==> config.mk <==
export PLATFORM = asap7
export DESIGN_NAME = mdio_generador_flat
export DESIGN_NICKNAME = d
export VERILOG_FILES = /design/src/rtl/mdio_generador_if.sv /design/src/rtl/mdio_generador.sv /design/src/flat_wrapper.sv
export SDC_FILE = /design/constraint.sdc
export NUM_CORES = 1
export LEC_CHECK = 0
export ABC_AREA = 1
export ABC_CLOCK_PERIOD_IN_PS = 270
export BUFFER_PORTS_ARGS = -buffer_cell BUFx2_ASAP7_75t_R
export CAP_MARGIN = 0
export CORE_ASPECT_RATIO = 1.2
export CORE_MARGIN = 1
export CORE_UTILIZATION = 58
export CORNER = BC
export DETAILED_ROUTE_END_ITERATION = 16
export PLACE_DENSITY = 0.82
export SYNTH_ARGS = -nofsm -noshare
export SYNTH_HDL_FRONTEND = slang
export SYNTH_SLANG_ARGS = --single-unit
==> constraint.sdc <==
# times in ps, capacitances in fF
create_clock -name clk -period 270 [get_ports clk]
set_input_delay 40.5 -clock clk [delete_from_list [all_inputs] [get_ports clk]]
set_output_delay 40.5 -clock clk [all_outputs]
set_load 0.5 [all_outputs]
==> src/rtl/mdio_generador_if.sv <==
// rtl/mdio_generador_if.sv - MDIO generator request/response and serial line bundle
//   mdio_start/t_data    : frame request and frame word (master -> generator)
//   mdio_in              : serial data returned by the peripheral
//   MDC/mdio_out/mdio_oe : management clock, serial data out, output enable
//   rd_data/data_rdy     : last read result and its one-cycle update strobe
//   busy                 : frame in progress
interface mdio_generador_if;
    logic        mdio_start;
    logic [31:0] t_data;
    logic        mdio_in;
    logic        MDC;
    logic        mdio_out;
    logic        mdio_oe;
    logic [15:0] rd_data;
    logic        data_rdy;
    logic        busy;

    modport master (
        output mdio_start, t_data, mdio_in,
        input  MDC, mdio_out, mdio_oe, rd_data, data_rdy, busy
    );

    modport slave (
        input  mdio_start, t_data, mdio_in,
        output MDC, mdio_out, mdio_oe, rd_data, data_rdy, busy
    );
endinterface

==> src/rtl/mdio_generador.sv <==
// rtl/mdio_generador.sv - MDIO frame generator (preamble, TX, RX, one-cycle DONE)
//   clk : system clock, MDC is clk/2 during a frame
//   rst : synchronous active-low reset
//   bus : mdio_generador_if.slave (request, frame word, serial line, read result)
module mdio_generador (
    input  logic               clk,
    input  logic               rst,
    mdio_generador_if.slave    bus
);
    typedef enum logic [4:0] {
        IDLE     = 5'b00001,
        PREAMBLE = 5'b00010,
        TX       = 5'b00100,
        RX       = 5'b01000,
        DONE     = 5'b10000
    } state_t;

    state_t      state_q, state_d;
    // One counter spans the whole 128-cycle frame: bit 0 is the MDC phase,
    // bits [6:1] the bit-period index (0..31 preamble, 32.. frame bits).
    logic [6:0]  cnt_q, cnt_d;
    logic [31:0] frame_q, frame_d;
    // Holds the first 15 data bits; the 16th comes straight from mdio_in
    // on the closing edge when the result is copied to rd_data.
    logic [14:0] shift_q, shift_d;
    logic [15:0] rd_data_q, rd_data_d;
    logic        is_read;
    logic [4:0]  tx_idx;

    assign is_read = (frame_q[29:28] == 2'b10);
    // Frame bit k (32..63) transmits frame_q[63-k] == frame_q[~k[4:0]].
    assign tx_idx  = ~cnt_q[5:1];

    always_ff @(posedge clk) begin
        if (!rst) begin
            state_q <= IDLE;
            cnt_q   <= 7'd0;
            frame_q <= 32'd0;
            shift_q <= 15'd0;
            // A reset that aborts a frame must not disturb the last read
            // result; only a reset taken while idle clears it.
            if (state_q == IDLE)
                rd_data_q <= 16'h0000;
        end else begin
            state_q   <= state_d;
            cnt_q     <= cnt_d;
            frame_q   <= frame_d;
            shift_q   <= shift_d;
            rd_data_q <= rd_data_d;
        end
    end

    always_comb begin
        state_d   = state_q;
        cnt_d     = cnt_q;
        frame_d   = frame_q;
        shift_d   = shift_q;
        rd_data_d = rd_data_q;
        case (state_q)
            IDLE: begin
                cnt_d = 7'd0;
                if (bus.mdio_start) begin
                    frame_d = bus.t_data;
                    state_d = PREAMBLE;
                end
            end
            PREAMBLE: begin
                cnt_d = cnt_q + 7'd1;
                if (cnt_q == 7'd63)
                    state_d = TX;
            end
            TX: begin
                cnt_d = cnt_q + 7'd1;
                // Read: 14 header bits end at bit period 45; write: all 32 bits.
                if (is_read && cnt_q == 7'd91)
                    state_d = RX;
                else if (!is_read && cnt_q == 7'd127)
                    state_d = DONE;
            end
            RX: begin
                cnt_d = cnt_q + 7'd1;
                // Bit periods 46,47 are turnaround; data occupies 48..63.
                if (cnt_q[0] && cnt_q[6:1] >= 6'd48)
                    shift_d = {shift_q[13:0], bus.mdio_in};
                if (cnt_q == 7'd127) begin
                    state_d   = DONE;
                    rd_data_d = {shift_q, bus.mdio_in};
                end
            end
            DONE: begin
                cnt_d   = 7'd0;
                state_d = IDLE;
            end
            default: begin
                cnt_d   = 7'd0;
                state_d = IDLE;
            end
        endcase
    end

    always_comb begin
        bus.MDC      = 1'b0;
        bus.mdio_out = 1'b0;
        bus.mdio_oe  = 1'b0;
        bus.busy     = 1'b0;
        bus.data_rdy = 1'b0;
        case (state_q)
            PREAMBLE: begin
                bus.MDC      = cnt_q[0];
                bus.mdio_out = 1'b1;
                bus.mdio_oe  = 1'b1;
                bus.busy     = 1'b1;
            end
            TX: begin
                bus.MDC      = cnt_q[0];
                bus.mdio_out = frame_q[tx_idx];
                bus.mdio_oe  = 1'b1;
                bus.busy     = 1'b1;
            end
            RX: begin
                bus.MDC  = cnt_q[0];
                bus.busy = 1'b1;
            end
            DONE: begin
                bus.data_rdy = is_read;
            end
            default: ;
        endcase
    end

    assign bus.rd_data = rd_data_q;
endmodule

==> src/flat_wrapper.sv <==
// flat-port wrapper written by rule: the top's interface ports become plain ports
module mdio_generador_flat 
  (clk, rst, bus_mdio_start, bus_t_data, bus_mdio_in, bus_MDC, bus_mdio_out, bus_mdio_oe, bus_rd_data, bus_data_rdy, bus_busy);
  mdio_generador_if bus_i ();
  input  logic clk;
  input  logic rst;
  input wire logic [$bits(bus_i.mdio_start)-1:0] bus_mdio_start;
  input wire logic [$bits(bus_i.t_data)-1:0] bus_t_data;
  input wire logic [$bits(bus_i.mdio_in)-1:0] bus_mdio_in;
  output wire logic [$bits(bus_i.MDC)-1:0] bus_MDC;
  output wire logic [$bits(bus_i.mdio_out)-1:0] bus_mdio_out;
  output wire logic [$bits(bus_i.mdio_oe)-1:0] bus_mdio_oe;
  output wire logic [$bits(bus_i.rd_data)-1:0] bus_rd_data;
  output wire logic [$bits(bus_i.data_rdy)-1:0] bus_data_rdy;
  output wire logic [$bits(bus_i.busy)-1:0] bus_busy;
  assign bus_i.mdio_start = bus_mdio_start;
  assign bus_i.t_data = bus_t_data;
  assign bus_i.mdio_in = bus_mdio_in;
  assign bus_MDC = bus_i.MDC;
  assign bus_mdio_out = bus_i.mdio_out;
  assign bus_mdio_oe = bus_i.mdio_oe;
  assign bus_rd_data = bus_i.rd_data;
  assign bus_data_rdy = bus_i.data_rdy;
  assign bus_busy = bus_i.busy;
  mdio_generador u_core (.clk(clk), .rst(rst), .bus(bus_i));
endmodule
## After elaboration in Yosys (flattened, before gate mapping)

Cells that the tools add are included.

- Memory bits (read-only): 0
- Bits in latches: 0
- Flip-flop bits (word level): 75
- Memories: 0
- Output and inout port bits: 21
- Input port bits: 36
- Word-level logic and storage cells: 53
- Memory bits (writable): 0

- Mux-type cells: 17
- Order comparisons: 2
- Shift-type cells: 0
- Bitwise operators: 1
- Divide/modulo/power cells: 0
- $add $sub $neg: 1
- Equality and inequality tests: 15
- $mul: 0
- Reduce and logical (&&, ||, !) cells: 12

Operator list:

| operator | number |
|---|---|
| 16-bit 2-to-1 mux | 4 |
| 5-bit 2-to-1 mux | 5 |
| 5-bit one-hot mux with 4 select lines | 1 |
| 7-bit == test, second input constant | 2 |
| 2-bit by 1-bit inequality test with 1-bit output, second input constant | 4 |
| 7-bit by 1-bit adder with 7-bit output, second input constant | 1 |
| 7-bit by 6-bit == test with 1-bit output, second input constant | 1 |
| 6-bit >= comparator, second input constant | 1 |
| 5-bit by 6-bit less-than comparator with 1-bit output, second input constant | 1 |
| 2-bit AND reduction | 3 |
| 1-bit binary-select mux with 5-bit select | 1 |
| 5-bit by 1-bit == test with 1-bit output, second input constant | 1 |
| 5-bit by 2-bit == test with 1-bit output, second input constant | 1 |
| 5-bit by 3-bit == test with 1-bit output, second input constant | 1 |
| 5-bit by 4-bit == test with 1-bit output, second input constant | 1 |
| 5-bit == test, second input constant | 1 |
| 1-bit 2-to-1 mux | 5 |
| 5-bit inverter | 1 |
| 4-bit AND reduction | 1 |
| 1-bit logical AND | 3 |
| 3-bit by 1-bit inequality test with 1-bit output, second input constant | 1 |
| 3-bit AND reduction | 1 |
| 3-bit OR reduction | 1 |
| 2-bit == test, second input constant | 1 |
| 5 further kinds | 5 |

## Longest topological paths before layout

Gate-level depths: netlist of run 1.

- Depth in word-level cells: 6
- Gate-level depth with buffers: 10
- Mapped depth without buffers: 8

## Worst setup path before layout of run 1

No wires, ideal clock.

- Kind: register to register
- From: reg u_core.cnt_q[0]
- To: reg u_core.rd_data_q[10] (netlist: u_core.bus.rd_data[10])
- Buffers on the path: 2
- Stages on the path, launching flop included: 10
- Clock period less this slack: 209.7 ps
- Setup time: 13.5 ps
- Data required time: 256.5 ps
- Slack: 60.3 ps
- Arrival time: 196.2 ps
- Cells stage by stage: DFFHQNx1 NOR2x2 NAND2x2 NOR2x2 NAND2x2 OR3x1 BUFx6f NAND2x2 BUFx12f OAI22x1

- Word-level cells in the longest chain between the ends: 3

Ends and longest elaborated chain:

| what | RTL line | source |
|---|---|---|
| start, declared | mdio_generador.sv:21 | `logic [6:0] cnt_q, cnt_d;` |
| start signal, assigned | mdio_generador.sv:46 | `cnt_q <= cnt_d;` |
| 7-bit == test | mdio_generador.sv:85 | `if (cnt_q == 7'd127) begin` |
| 2-bit by 1-bit inequality test with 1-bit output (no line) | -- |  |
| 3-bit AND reduction (no line) | -- |  |
| end signal, assigned | mdio_generador.sv:49 | `rd_data_q <= rd_data_d;` |
| end, declared | mdio_generador.sv:26 | `logic [15:0] rd_data_q, rd_data_d;` |

No other way between the ends.
A chain may end at the register's enable or synchronous reset.

## Worst setup path in the final report of run 1

- From: reg u_core.cnt_q[1]
- To: out bus_mdio_out

- Word-level cells in the longest chain between the ends: 4

Ends and longest elaborated chain:

| what | RTL line | source |
|---|---|---|
| 5-bit inverter | mdio_generador.sv:32 | `assign tx_idx = ~cnt_q[5:1];` |
| 1-bit binary-select mux with 5-bit select | mdio_generador.sv:116 | `bus.mdio_out = frame_q[tx_idx];` |
| 1-bit 2-to-1 mux (implied by the code) | mdio_generador.sv:116 |  |
| 1-bit one-hot mux with 2 select lines | mdio_generador.sv:107 | `case (state_q)` |
| end, declared | flat_wrapper.sv:11 | `output wire logic [$bits(bus_i.mdio_out)-1:0] bus_mdio_out;` |

No other way between the ends. The select of a mux whose other input is x is not followed.

==> flow_metrics.env, run 1 <==
export IMPL_status="finished clean"
export IMPL_peakVddDrop_mv=4.141
export IMPL_tightest_slew_ps=79.88
export IMPL_slowest_delay_ps=56
export IMPL_num_rows=38
export IMPL_seqPwrFrac_pct=54.2
export IMPL_skew_ps=3.825
export IMPL_wl_um=848
export IMPL_yosys_area_share_adder_pct=0
export IMPL_drtPass1Iterations=4
export IMPL_vias_per_cell=6.362
export IMPL_hold_viol_final=0
export IMPL_synth_comb_area_leader="compound AO/OA/AOI/OAI gates"
export IMPL_ant_nets=0
export IMPL_drive_above_1_share_pct=37.01
export IMPL_min_period_over_period_pct=97.84
export IMPL_clock_tree_root_cell="BUFx2"
export IMPL_fin_area_um2=59.84
export IMPL_min_period_ps=264.2
export IMPL_yosysMostFrequentCell="DFFHQNx1"
export IMPL_drv_cap=0
export IMPL_synth_compound_area_share_pct=29.56
export IMPL_setup_tns_final_ps=0
export IMPL_clk_latency_ps=47
export IMPL_postSynthCellCount=400
export IMPL_setup_viol=0
export IMPL_power_frac_comb_pct=15.6
export IMPL_synth_xor_area_share_pct=0.3050
export IMPL_synthArstFlopShare_pct=0
export IMPL_maxSlewHeadroom_pct=75.04
export IMPL_crit_chain="BUFx12f -> NAND2x1 -> OAI21x1 -> AOI21x1 -> AOI21x1 -> NAND2x1 -> AOI21x1 -> OAI21x1 -> BUFx2"
export IMPL_cts_made_buffers=9
export IMPL_nets=493
export IMPL_io_pins=57
export IMPL_swShare_pct=27.35
export IMPL_fp_dieH_um=12.43
export IMPL_grt_pass1_vias=3409
export IMPL_h_tree_depth=3
export IMPL_yosys_top_cells_area="DFFHQNx1 (42%), NAND2x1 (9.0%), AOI21x1 (6.7%), OA211x2 (6.2%), OA21x2 (5.0%)"
export IMPL_portBuffers=56
export IMPL_route_detailed_drc=0
export IMPL_dpl_instance_area_um2=57.65
export IMPL_numClockSinks=75
export IMPL_p_sw_mw=0.2369
export IMPL_clockPowerShare_pct=30.2
export IMPL_seq_area_frac_synth_pct=41.60
export IMPL_drtIter0Drc=86
export IMPL_cp_slowest_cell="DFFHQNx2"
export IMPL_cp_buffers_inverters=2
export IMPL_yosys_most_used_dff="DFFHQNx1"
export IMPL_max_freq_mhz=3785
export IMPL_slew_viol_final=0
export IMPL_crit_fanout=20
export IMPL_synth_largest_area_cell="DFFHQNx1"
export IMPL_cts_tree="built"
export IMPL_p_leak_nw=36.93
export IMPL_finalPower_mw=0.8661
export IMPL_die_width_um=10.69
export IMPL_synth_top_area_share_pct=41.60
export IMPL_place_congestion=0.5501
export IMPL_cp_required_ps=230
export IMPL_dp_hpwl_um=625.7
export IMPL_min_path_type="input pin to flop"
export IMPL_p_int_mw=0.6292
export IMPL_num_vias=3423
export IMPL_yosys_warnings=1
export IMPL_p_per_area_nw_per_um2=14470
export IMPL_criticalPathCategory="flop to output pin"
export IMPL_ys_ff_latch=75
export IMPL_core_area_um2=88.65
export IMPL_critPathArrivalTime_ps=224
export IMPL_clockBufferDepth=2
export IMPL_end_kind="output pin"
export IMPL_synth_cell_types=31
export IMPL_rsz0062_at_grt="no"
export IMPL_grt_overflow_total=0
export IMPL_grt_first_pass_wirelength_um=1431
export IMPL_grt_usage_pct=8.322
export IMPL_path_delay_family="flip-flops"
export IMPL_area_growth_syn_to_layout_pct=13.81
export IMPL_path_clk_slew_ps=26
export IMPL_wire_per_inst_um=1.576
export IMPL_ys_top_cells_by_count="DFFHQNx1 (75), INVx1 (58), NAND2x1 (54)"
export IMPL_diodes=0
export IMPL_crit_top_cell="AOI21x1"
export IMPL_syn_area_per_cell_um2=0.1314
export IMPL_crit_path_start_kind="flop"
export IMPL_yosys_area_share_simple_pct=19.25
export IMPL_dieArea_um2=132.9
export IMPL_syn_num_nets=436
export IMPL_grt_max_degree=39
export IMPL_initial_utilization_pct=59.31
export IMPL_mappedNetlistArea_um2=52.58
==> cell usage in the layout, fill, tap and decap left out, drive strengths merged <==
cell type   n
AND4        1
NOR3        3
OA211      28
AND5        1
NAND2      58
AO21       16
OAI22      16
INV        64
NAND3       3
AND3        8
NOR2       15
OR3         1
OAI21      16
XOR2        1
AOI21      30
DFFHQN     75
AND2       13
BUF        82
OA21       26
OR4         2
AOI211      3
==> worst register-to-register path: stages, from the launching register on <==
cell	delay [ps]
DFFHQNx1	44
BUFx3	18
BUFx3	14
NAND3x1	16
NOR2x1	24
AND2x2	29
INVx2	28
BUFx3	35
NAND2x1	10
OA211x2	26
==> metal layers <==
layer  part of all wire [%]  vias up  wire (um)  global-route usage (%)
M1                        -     1439          -                       -
M2                       35     1815        300                   16.34
M4                      6.1       42         52                   2.732
M6                        0        0          0                       0
M5                      3.9        0         33                   3.318
M7                        0        -          0                       0
M3                       54      127        462                   18.08
==> final timing paths <==
check                                            start                              endpoint  slack (ps)  depth (start not counted)
setup / recovery            u_core.cnt_q[1]$_SDFF_PN0_                          bus_mdio_out           6                          9
hold / removal                             bus_mdio_in   u_core.bus.rd_data[0]$_SDFFCE_PN0P_           5                          3
setup reg to reg        u_core.state_q[1]$_SDFFE_PN0P_        u_core.frame_q[3]$_SDFFE_PN0P_          27                          9
hold reg to reg   u_core.bus.rd_data[11]$_SDFFCE_PN0P_  u_core.bus.rd_data[11]$_SDFFCE_PN0P_          35                          1
==> power groups by stage <==
stage                     Sequential [mW]  Combinational (mW)  Clock (mW)
final                               0.469               0.135       0.262
after global routing                0.471               0.142       0.278
after CTS                           0.470               0.135       0.264
after detailed placement            0.487               0.132           0
after global placement              0.487               0.131           0
after floorplan                     0.484               0.116           0
==> area by class of cell <==
| class | instances | area [um2] |
|---|---|---|
| Sequential cell | 75 | 21.90 |
| Clock buffer | 13 | 1.312 |
| Timing Repair Buffer | 69 | 5.453 |
| Clock inverter | 3 | 0.2187 |
| Inverter | 61 | 2.785 |
| Fill cell | 495 | 28.81 |
| Multi-Input combinational cell | 241 | 25.95 |
| Tap cell | 76 | 2.216 |
==> metrics by stage <==
stage | instances | utilization (%) | worst slack [ps] | hold slack [ps]
global placement | 518 | 65.03 | 40.45 | 34.16
floorplan | 400 | - | 60.33 | 33.38
detailed placement | 518 | 65.03 | 36.11 | 34.35
CTS | 536 | 67.02 | 1.422 | 3.824
finish | 538 | 67.50 | 5.826 | 4.930
global route | 538 | 67.50 | 0.1460 | 2.695
==> sequential cells by signal, summed over array words and instances (netlist names) <==
name,count
u_core.bus.rd_data,16
u_core.cnt_q,7
u_core.frame_q,32
u_core.shift_q,15
u_core.state_q,5
==> cells by family (layout without fill, tap and decap cells) <==
family                 after synthesis  in the layout
AO/OA/AOI/OAI                      135            135
AND/OR/NAND/NOR                    105            105
buffers and inverters               84            146
flip-flops                          75             75
XOR/XNOR                             1              1
==> timing repair <==
action / in CTS / in global routing
setup endpoints to repair: 2 / 2
setup buffers: 2 / 2
pin swaps: 0 / 0
cloned: 0 / 0
hold buffers: 0 / 0
resized for setup: 4 / 4
Note: power is estimated with default switching activity, not from simulation.
==> run 2: changes to the inputs <==
CORE_UTILIZATION = 45   (was 58)
PLACE_DENSITY = 0.73   (was 0.82)
==> flow_metrics.env, run 2 (synthesized netlist as in run 1, its figures left out) <==
export IMPL_layout_commonest_cell="DFFHQNx1"
export IMPL_p_int_mw=0.7766
export IMPL_wl_um=865
export IMPL_grt_max_degree=39
export IMPL_vias_per_cell=6.229
export IMPL_dp_cells=528
export IMPL_criticalPathCategory="flop to output pin"
export IMPL_grt_use_m4_pct=2.813
export IMPL_crit_top_cell="AND2x2"
export IMPL_portBuffers=56
export IMPL_tightest_slew_ps=74.90
export IMPL_use_m2_pct=14.24
export IMPL_setup_viol=0
export IMPL_maxSlewHeadroom_pct=76.59
export IMPL_h_tree_depth=3
export IMPL_io_pins=57
export IMPL_crit_fanout=6
export IMPL_skew_ps=3.067
export IMPL_grt_overflow_total=0
export IMPL_grt_pass1_vias=3332
export IMPL_p_per_area_nw_per_um2=16800
export IMPL_min_period_over_period_pct=95.79
export IMPL_grt_busiest_layer="M2"
export IMPL_fp_dieH_um=13.84
export IMPL_diodes=0
export IMPL_seqPwrFrac_pct=45.8
export IMPL_cts_made_buffers=9
export IMPL_end_kind="output pin"
export IMPL_min_period_ps=258.6
export IMPL_num_rows=43
export IMPL_status="finished clean"
export IMPL_fin_hold_ws_ps=6.414
export IMPL_final_cell_mix="DFFHQNx1 (74), BUFx2 (57), INVx1 (56)"
export IMPL_post_route_util_pct=53.41
export IMPL_core_area_um2=114.1
export IMPL_path_delay_family="simple AND/OR/NAND/NOR gates"
export IMPL_place_congestion=0.5186
export IMPL_slowest_delay_ps=52
export IMPL_route_detailed_drc=0
export IMPL_ant_nets=0
export IMPL_rsz0062_at_grt="no"
export IMPL_m3_usage_pct=13.94
export IMPL_max_freq_mhz=3867
export IMPL_grt_first_pass_wirelength_um=1458
export IMPL_wire_per_inst_um=1.584
export IMPL_area_growth_syn_to_layout_pct=15.92
export IMPL_cp_slowest_cell="DFFHQNx2"
export IMPL_peakVddDrop_mv=6.759
export IMPL_setup_tns_final_ps=0
export IMPL_num_vias=3401
export IMPL_swShare_pct=24.14
export IMPL_fin_area_um2=60.94
export IMPL_min_path_type="input pin to flop"
export IMPL_dpl_instance_area_um2=57.94
export IMPL_dp_hpwl_um=652
export IMPL_worstReg2RegEnd="u_core.frame_q[22]$_SDFFE_PN0P_"
export IMPL_regMostFlops="u_core.frame_q"
export IMPL_critPathArrivalTime_ps=218
export IMPL_largest_register_ffs=32
export IMPL_nets=491
export IMPL_clock_tree_root_cell="BUFx4"
export IMPL_drtIter0Drc=124
export IMPL_hold_depth=3
export IMPL_cp_buffers_inverters=2
export IMPL_power_frac_comb_pct=13.1
export IMPL_dieArea_um2=164.2
export IMPL_cp_required_ps=230
export IMPL_drv_cap=0
export IMPL_clockBufferDepth=2
export IMPL_crit_path_start_kind="flop"
export IMPL_hold_end="u_core.bus.rd_data[0]$_SDFFCE_PN0P_"
export IMPL_hp_start="bus_mdio_in"
export IMPL_stdcell_count=546
export IMPL_r2r_start="u_core.state_q[1]$_SDFFE_PN0P_"
export IMPL_drtPass1Iterations=5
export IMPL_r2r_slack_ps=33
export IMPL_hold_viol_final=0
export IMPL_path_clk_slew_ps=19
export IMPL_grt_usage_pct=6.883
export IMPL_die_width_um=11.87
export IMPL_rr_worst_depth=9
export IMPL_slew_viol_final=0
export IMPL_p_leak_nw=37.57
export IMPL_clk_latency_ps=47
export IMPL_initial_utilization_pct=46.08
export IMPL_crit_chain="AND2x2 -> NAND2x1 -> INVx2 -> NOR2x1 -> NAND2x2 -> AND2x2 -> BUFx2"
export IMPL_numClockSinks=75
export IMPL_p_sw_mw=0.2471
export IMPL_drive_above_1_share_pct=36.30
export IMPL_clockPowerShare_pct=41.0
export IMPL_cts_tree="built"
## run 2: cell count changes in the layout (fill, tap and decap cells not counted), sizes merged
| cell | change |
|---|---|
| BUF | -1 |
| INV | -1 |
## run 2: worst max-delay path by stage
stage                                    from                                    to  depth (start not counted)
3_5_place_dp   u_core.state_q[3]$_SDFFE_PN0P_       u_core.frame_q[22]$_SDFFE_PN0P_                          8
2_1_floorplan      u_core.cnt_q[0]$_SDFF_PN0_  u_core.bus.rd_data[10]$_SDFFCE_PN0P_                          9
4_1_cts        u_core.state_q[4]$_SDFFE_PN0P_                               bus_MDC                          7
6_report       u_core.state_q[4]$_SDFFE_PN0P_                               bus_MDC                          7
3_3_place_gp   u_core.state_q[2]$_SDFFE_PN0P_       u_core.frame_q[18]$_SDFFE_PN0P_                          8
5_1_grt        u_core.state_q[0]$_SDFFE_PN1P_                               bus_MDC                          8
## run 2: tightest hold or removal path: cells and delay by family
kind | cells | cell delay, ps
buffers and inverters | 2 | 18
AO/OA/AOI/OAI | 1 | 6
## run 2: repair_timing
| action | CTS | global route |
|---|---|---|
| endpoints found under the setup margin | 2 | 1 |
| setup buffers | 2 | 0 |
| pin swaps | 0 | 0 |
| cloned | 0 | 0 |
| hold buffers | 0 | 0 |
| resized for setup | 2 | 3 |
## run 2: area by class of cell
| class | count | area, um2 |
|---|---|---|
| clock buffer | 14 | 2.537 |
| clock inverter | 2 | 0.1750 |
| fill | 609 | 53.16 |
| inverter | 61 | 2.785 |
| multi-input combinational | 241 | 25.89 |
| sequential | 75 | 21.88 |
| tap | 86 | 2.508 |
| timing repair buffer | 67 | 5.161 |
## run 2: power groups by stage
stage | logic, mW | clock network, mW | registers [mW]
after global routing | 0.141 | 0.435 | 0.470
after global placement | 0.130 | 0 | 0.486
after detailed placement | 0.132 | 0 | 0.486
after CTS | 0.135 | 0.423 | 0.470
after floorplan | 0.116 | 0 | 0.484
final | 0.134 | 0.420 | 0.469
## run 2: per-layer routing
metal	up-vias	routed length [um]
M1	1435	-
M2	1801	324
M3	128	443
M4	37	64
M5	0	32
M6	0	0
M7	-	0
## run 2: stage by stage
stage / power [mW] / setup slack (ps)
2_1_floorplan: 0.5997 / 60.33
6_report: 1.024 / 11.37
3_3_place_gp: 0.6163 / 45.77
5_1_grt: 1.047 / 2.604
3_5_place_dp: 0.6175 / 42.11
4_1_cts: 1.027 / 1.265
==> run 3: changes to the inputs <==
ABC_AREA = default   (was 1)
==> flow_metrics.env, run 3 <==
export IMPL_grt_use_m4_pct=2.804
export IMPL_max_freq_mhz=3499
export IMPL_pre_cts_slack_ps=30.30
export IMPL_fill_cells=554
export IMPL_cp_required_ps=230
export IMPL_end_kind="output pin"
export IMPL_yosys_top_cells_area="DFFHQNx1 (45%), OA211x2 (15%), NAND2x1 (9.7%), INVx1 (5.7%), OAI22x1 (4.8%)"
export IMPL_core_area_um2=104.6
export IMPL_p_per_area_nw_per_um2=16670
export IMPL_cts_tree="built"
export IMPL_yosys_warnings=1
export IMPL_skew_ps=2.967
export IMPL_die_width_um=11.50
export IMPL_cts_hold_buf=0
export IMPL_min_path_type="input pin to flop"
export IMPL_wl_um=919
export IMPL_fin_hold_ws_ps=3.918
export IMPL_path_clk_slew_ps=20
export IMPL_seq_area_frac_synth_pct=44.87
export IMPL_postSynthCellCount=377
export IMPL_grt_first_pass_wirelength_um=1519
export IMPL_synth_largest_area_cell="DFFHQNx1"
export IMPL_synth_top_area_share_pct=44.87
export IMPL_initial_utilization_pct=46.59
export IMPL_fp_dieH_um=13.40
export IMPL_place_congestion=0.5570
export IMPL_nets=464
export IMPL_setup_tns_final_ps=-15.82
export IMPL_ant_nets=0
export IMPL_yosys_most_used_dff="DFFHQNx1"
export IMPL_drive_above_1_share_pct=37.64
export IMPL_vias_per_cell=6.610
export IMPL_io_pins=57
export IMPL_min_period_over_period_pct=105.9
export IMPL_multi_input_area_um2=21.87
export IMPL_synth_cell_types=22
export IMPL_dp_cells=495
export IMPL_final_cell_mix="DFFHQNx1 (74), INVx1 (64), OA211x2 (64)"
export IMPL_drv_cap=0
export IMPL_synthArstFlopShare_pct=0
export IMPL_grt_usage_pct=7.554
export IMPL_crit_path_start_kind="flop"
export IMPL_dpl_instance_area_um2=53.68
export IMPL_min_period_ps=285.8
export IMPL_critPathArrivalTime_ps=245
export IMPL_route_detailed_drc=0
export IMPL_syn_area_per_cell_um2=0.1293
export IMPL_fin_area_um2=56.59
export IMPL_m3_usage_pct=15.20
export IMPL_dp_hpwl_um=633.9
export IMPL_portBuffers=56
export IMPL_peakVddDrop_mv=5.537
export IMPL_clk_latency_ps=48
export IMPL_yosysMostFrequentCell="DFFHQNx1"
export IMPL_layout_commonest_cell="DFFHQNx1"
export IMPL_setup_slack_ps=-15.82
export IMPL_ys_top_cells_by_count="DFFHQNx1 (75), INVx1 (64), OA211x2 (64)"
export IMPL_rsz0062_at_grt="yes"
export IMPL_grt_pass1_vias=3282
export IMPL_cts_made_buffers=9
export IMPL_use_m2_pct=16.25
export IMPL_slew_viol_final=0
export IMPL_grt_busiest_layer="M2"
export IMPL_dieArea_um2=154.1
export IMPL_hold_viol_final=0
export IMPL_setup_viol=1
export IMPL_ys_ff_latch=75
export IMPL_status="finished with violations"
export IMPL_drtIter0Drc=90
export IMPL_criticalPathCategory="flop to output pin"
export IMPL_grt_overflow_total=0
export IMPL_wire_per_inst_um=1.784
export IMPL_largest_register_ffs=32
export IMPL_area_growth_syn_to_layout_pct=16.09
export IMPL_violations="setup timing"
export IMPL_p_leak_nw=35.23
export IMPL_mappedNetlistArea_um2=48.74
export IMPL_regMostFlops="u_core.frame_q"
export IMPL_h_tree_depth=3
export IMPL_regArea_um2=21.88
export IMPL_grt_max_degree=38
export IMPL_tightest_slew_ps=133.3
export IMPL_diodes=0
export IMPL_syn_num_nets=413
export IMPL_num_vias=3404
export IMPL_numClockSinks=75
export IMPL_num_rows=41
export IMPL_maxSlewHeadroom_pct=58.34
export IMPL_clock_tree_root_cell="BUFx4"
export IMPL_drtPass1Iterations=3
export IMPL_stdcell_count=515
export IMPL_clockBufferDepth=2
export IMPL_crit_fanout=12
## run 3: changes by cell type in the layout (fill, tap and decap cells not counted), moves of 5 or more
cell	before	now
OA211x2	28	64
OA21x2	26	5
NOR2x1	12	3
AOI21x1	30	2
OAI21x1	16	3
AO21x1	16	25
AND3x1	7	13
INVx1	56	64
AND2x2	13	5
NAND2x2	5	0
## run 3: cells by family after synthesis
family                    synth area share, %
AOI/OAI and AO/OA                       26.83
xor gates and xnor gates               0.6581
buffers and inverters                   10.26
DFF                                     44.87
and+or+nand+nor                         17.38
## run 3: where the power goes
part | leakage [nW] | internal [mW] | switching (mW)
sequential | 12.3 | 0.442 | 0.0131
combinational | 20.8 | 0.0556 | 0.0508
clock | 2.15 | 0.215 | 0.167
## run 3: routing by layer
metal	routed length (um)	up-vias
M6	0	0
M3	455	166
M7	0	-
M2	359	1812
M4	74	40
M1	-	1386
M5	29	0
## run 3: layout make-up
type                    count  area share [%]
clock buffers              12           3.582
repair buffers             67           9.199
well taps                  82           4.226
inverters                  64           4.947
multi-input cells         211           38.65
flip-flops and latches     75           38.68
clock inverters             4          0.7215
## run 3: what timing repair did
item	CTS	global route
pin swaps	1	0
resized for setup	3	0
setup buffers	2	0
endpoints found under the setup margin	1	1
gates cloned	2	0
## run 3: critical path, cell delays in order, from the launching register on
cell and delay (ps):
DFFHQNx2 58, INVx1 17, OA211x2 31, OA21x2 17
OA21x2 16, OR5x1 30, AND3x1 15, BUFx3 13
## run 3: path summary, 6_finish.rpt
path | from | end | slack [ps] | cells after the start
worst max-delay path | u_core.cnt_q[3]$_SDFF_PN0_ | bus_mdio_out | -16 | 7
worst min-delay path | bus_mdio_in | u_core.bus.rd_data[0]$_SDFFCE_PN0P_ | 4 | 3
worst max register to register | u_core.cnt_q[1]$_SDFF_PN0_ | u_core.bus.rd_data[10]$_SDFFCE_PN0P_ | 20 | 6
worst min register to register | u_core.bus.rd_data[12]$_SDFFCE_PN0P_ | u_core.bus.rd_data[12]$_SDFFCE_PN0P_ | 36 | 1
## run 3: stage by stage
step | util [%] | total power [mW]
after floorplan | - | 0.5601
after global placement | 51.32 | 0.5765
after detailed placement | 51.32 | 0.5771
after CTS | 54.09 | 0.9461
after global routing | 54.09 | 0.9645
final | 54.09 | 0.9434
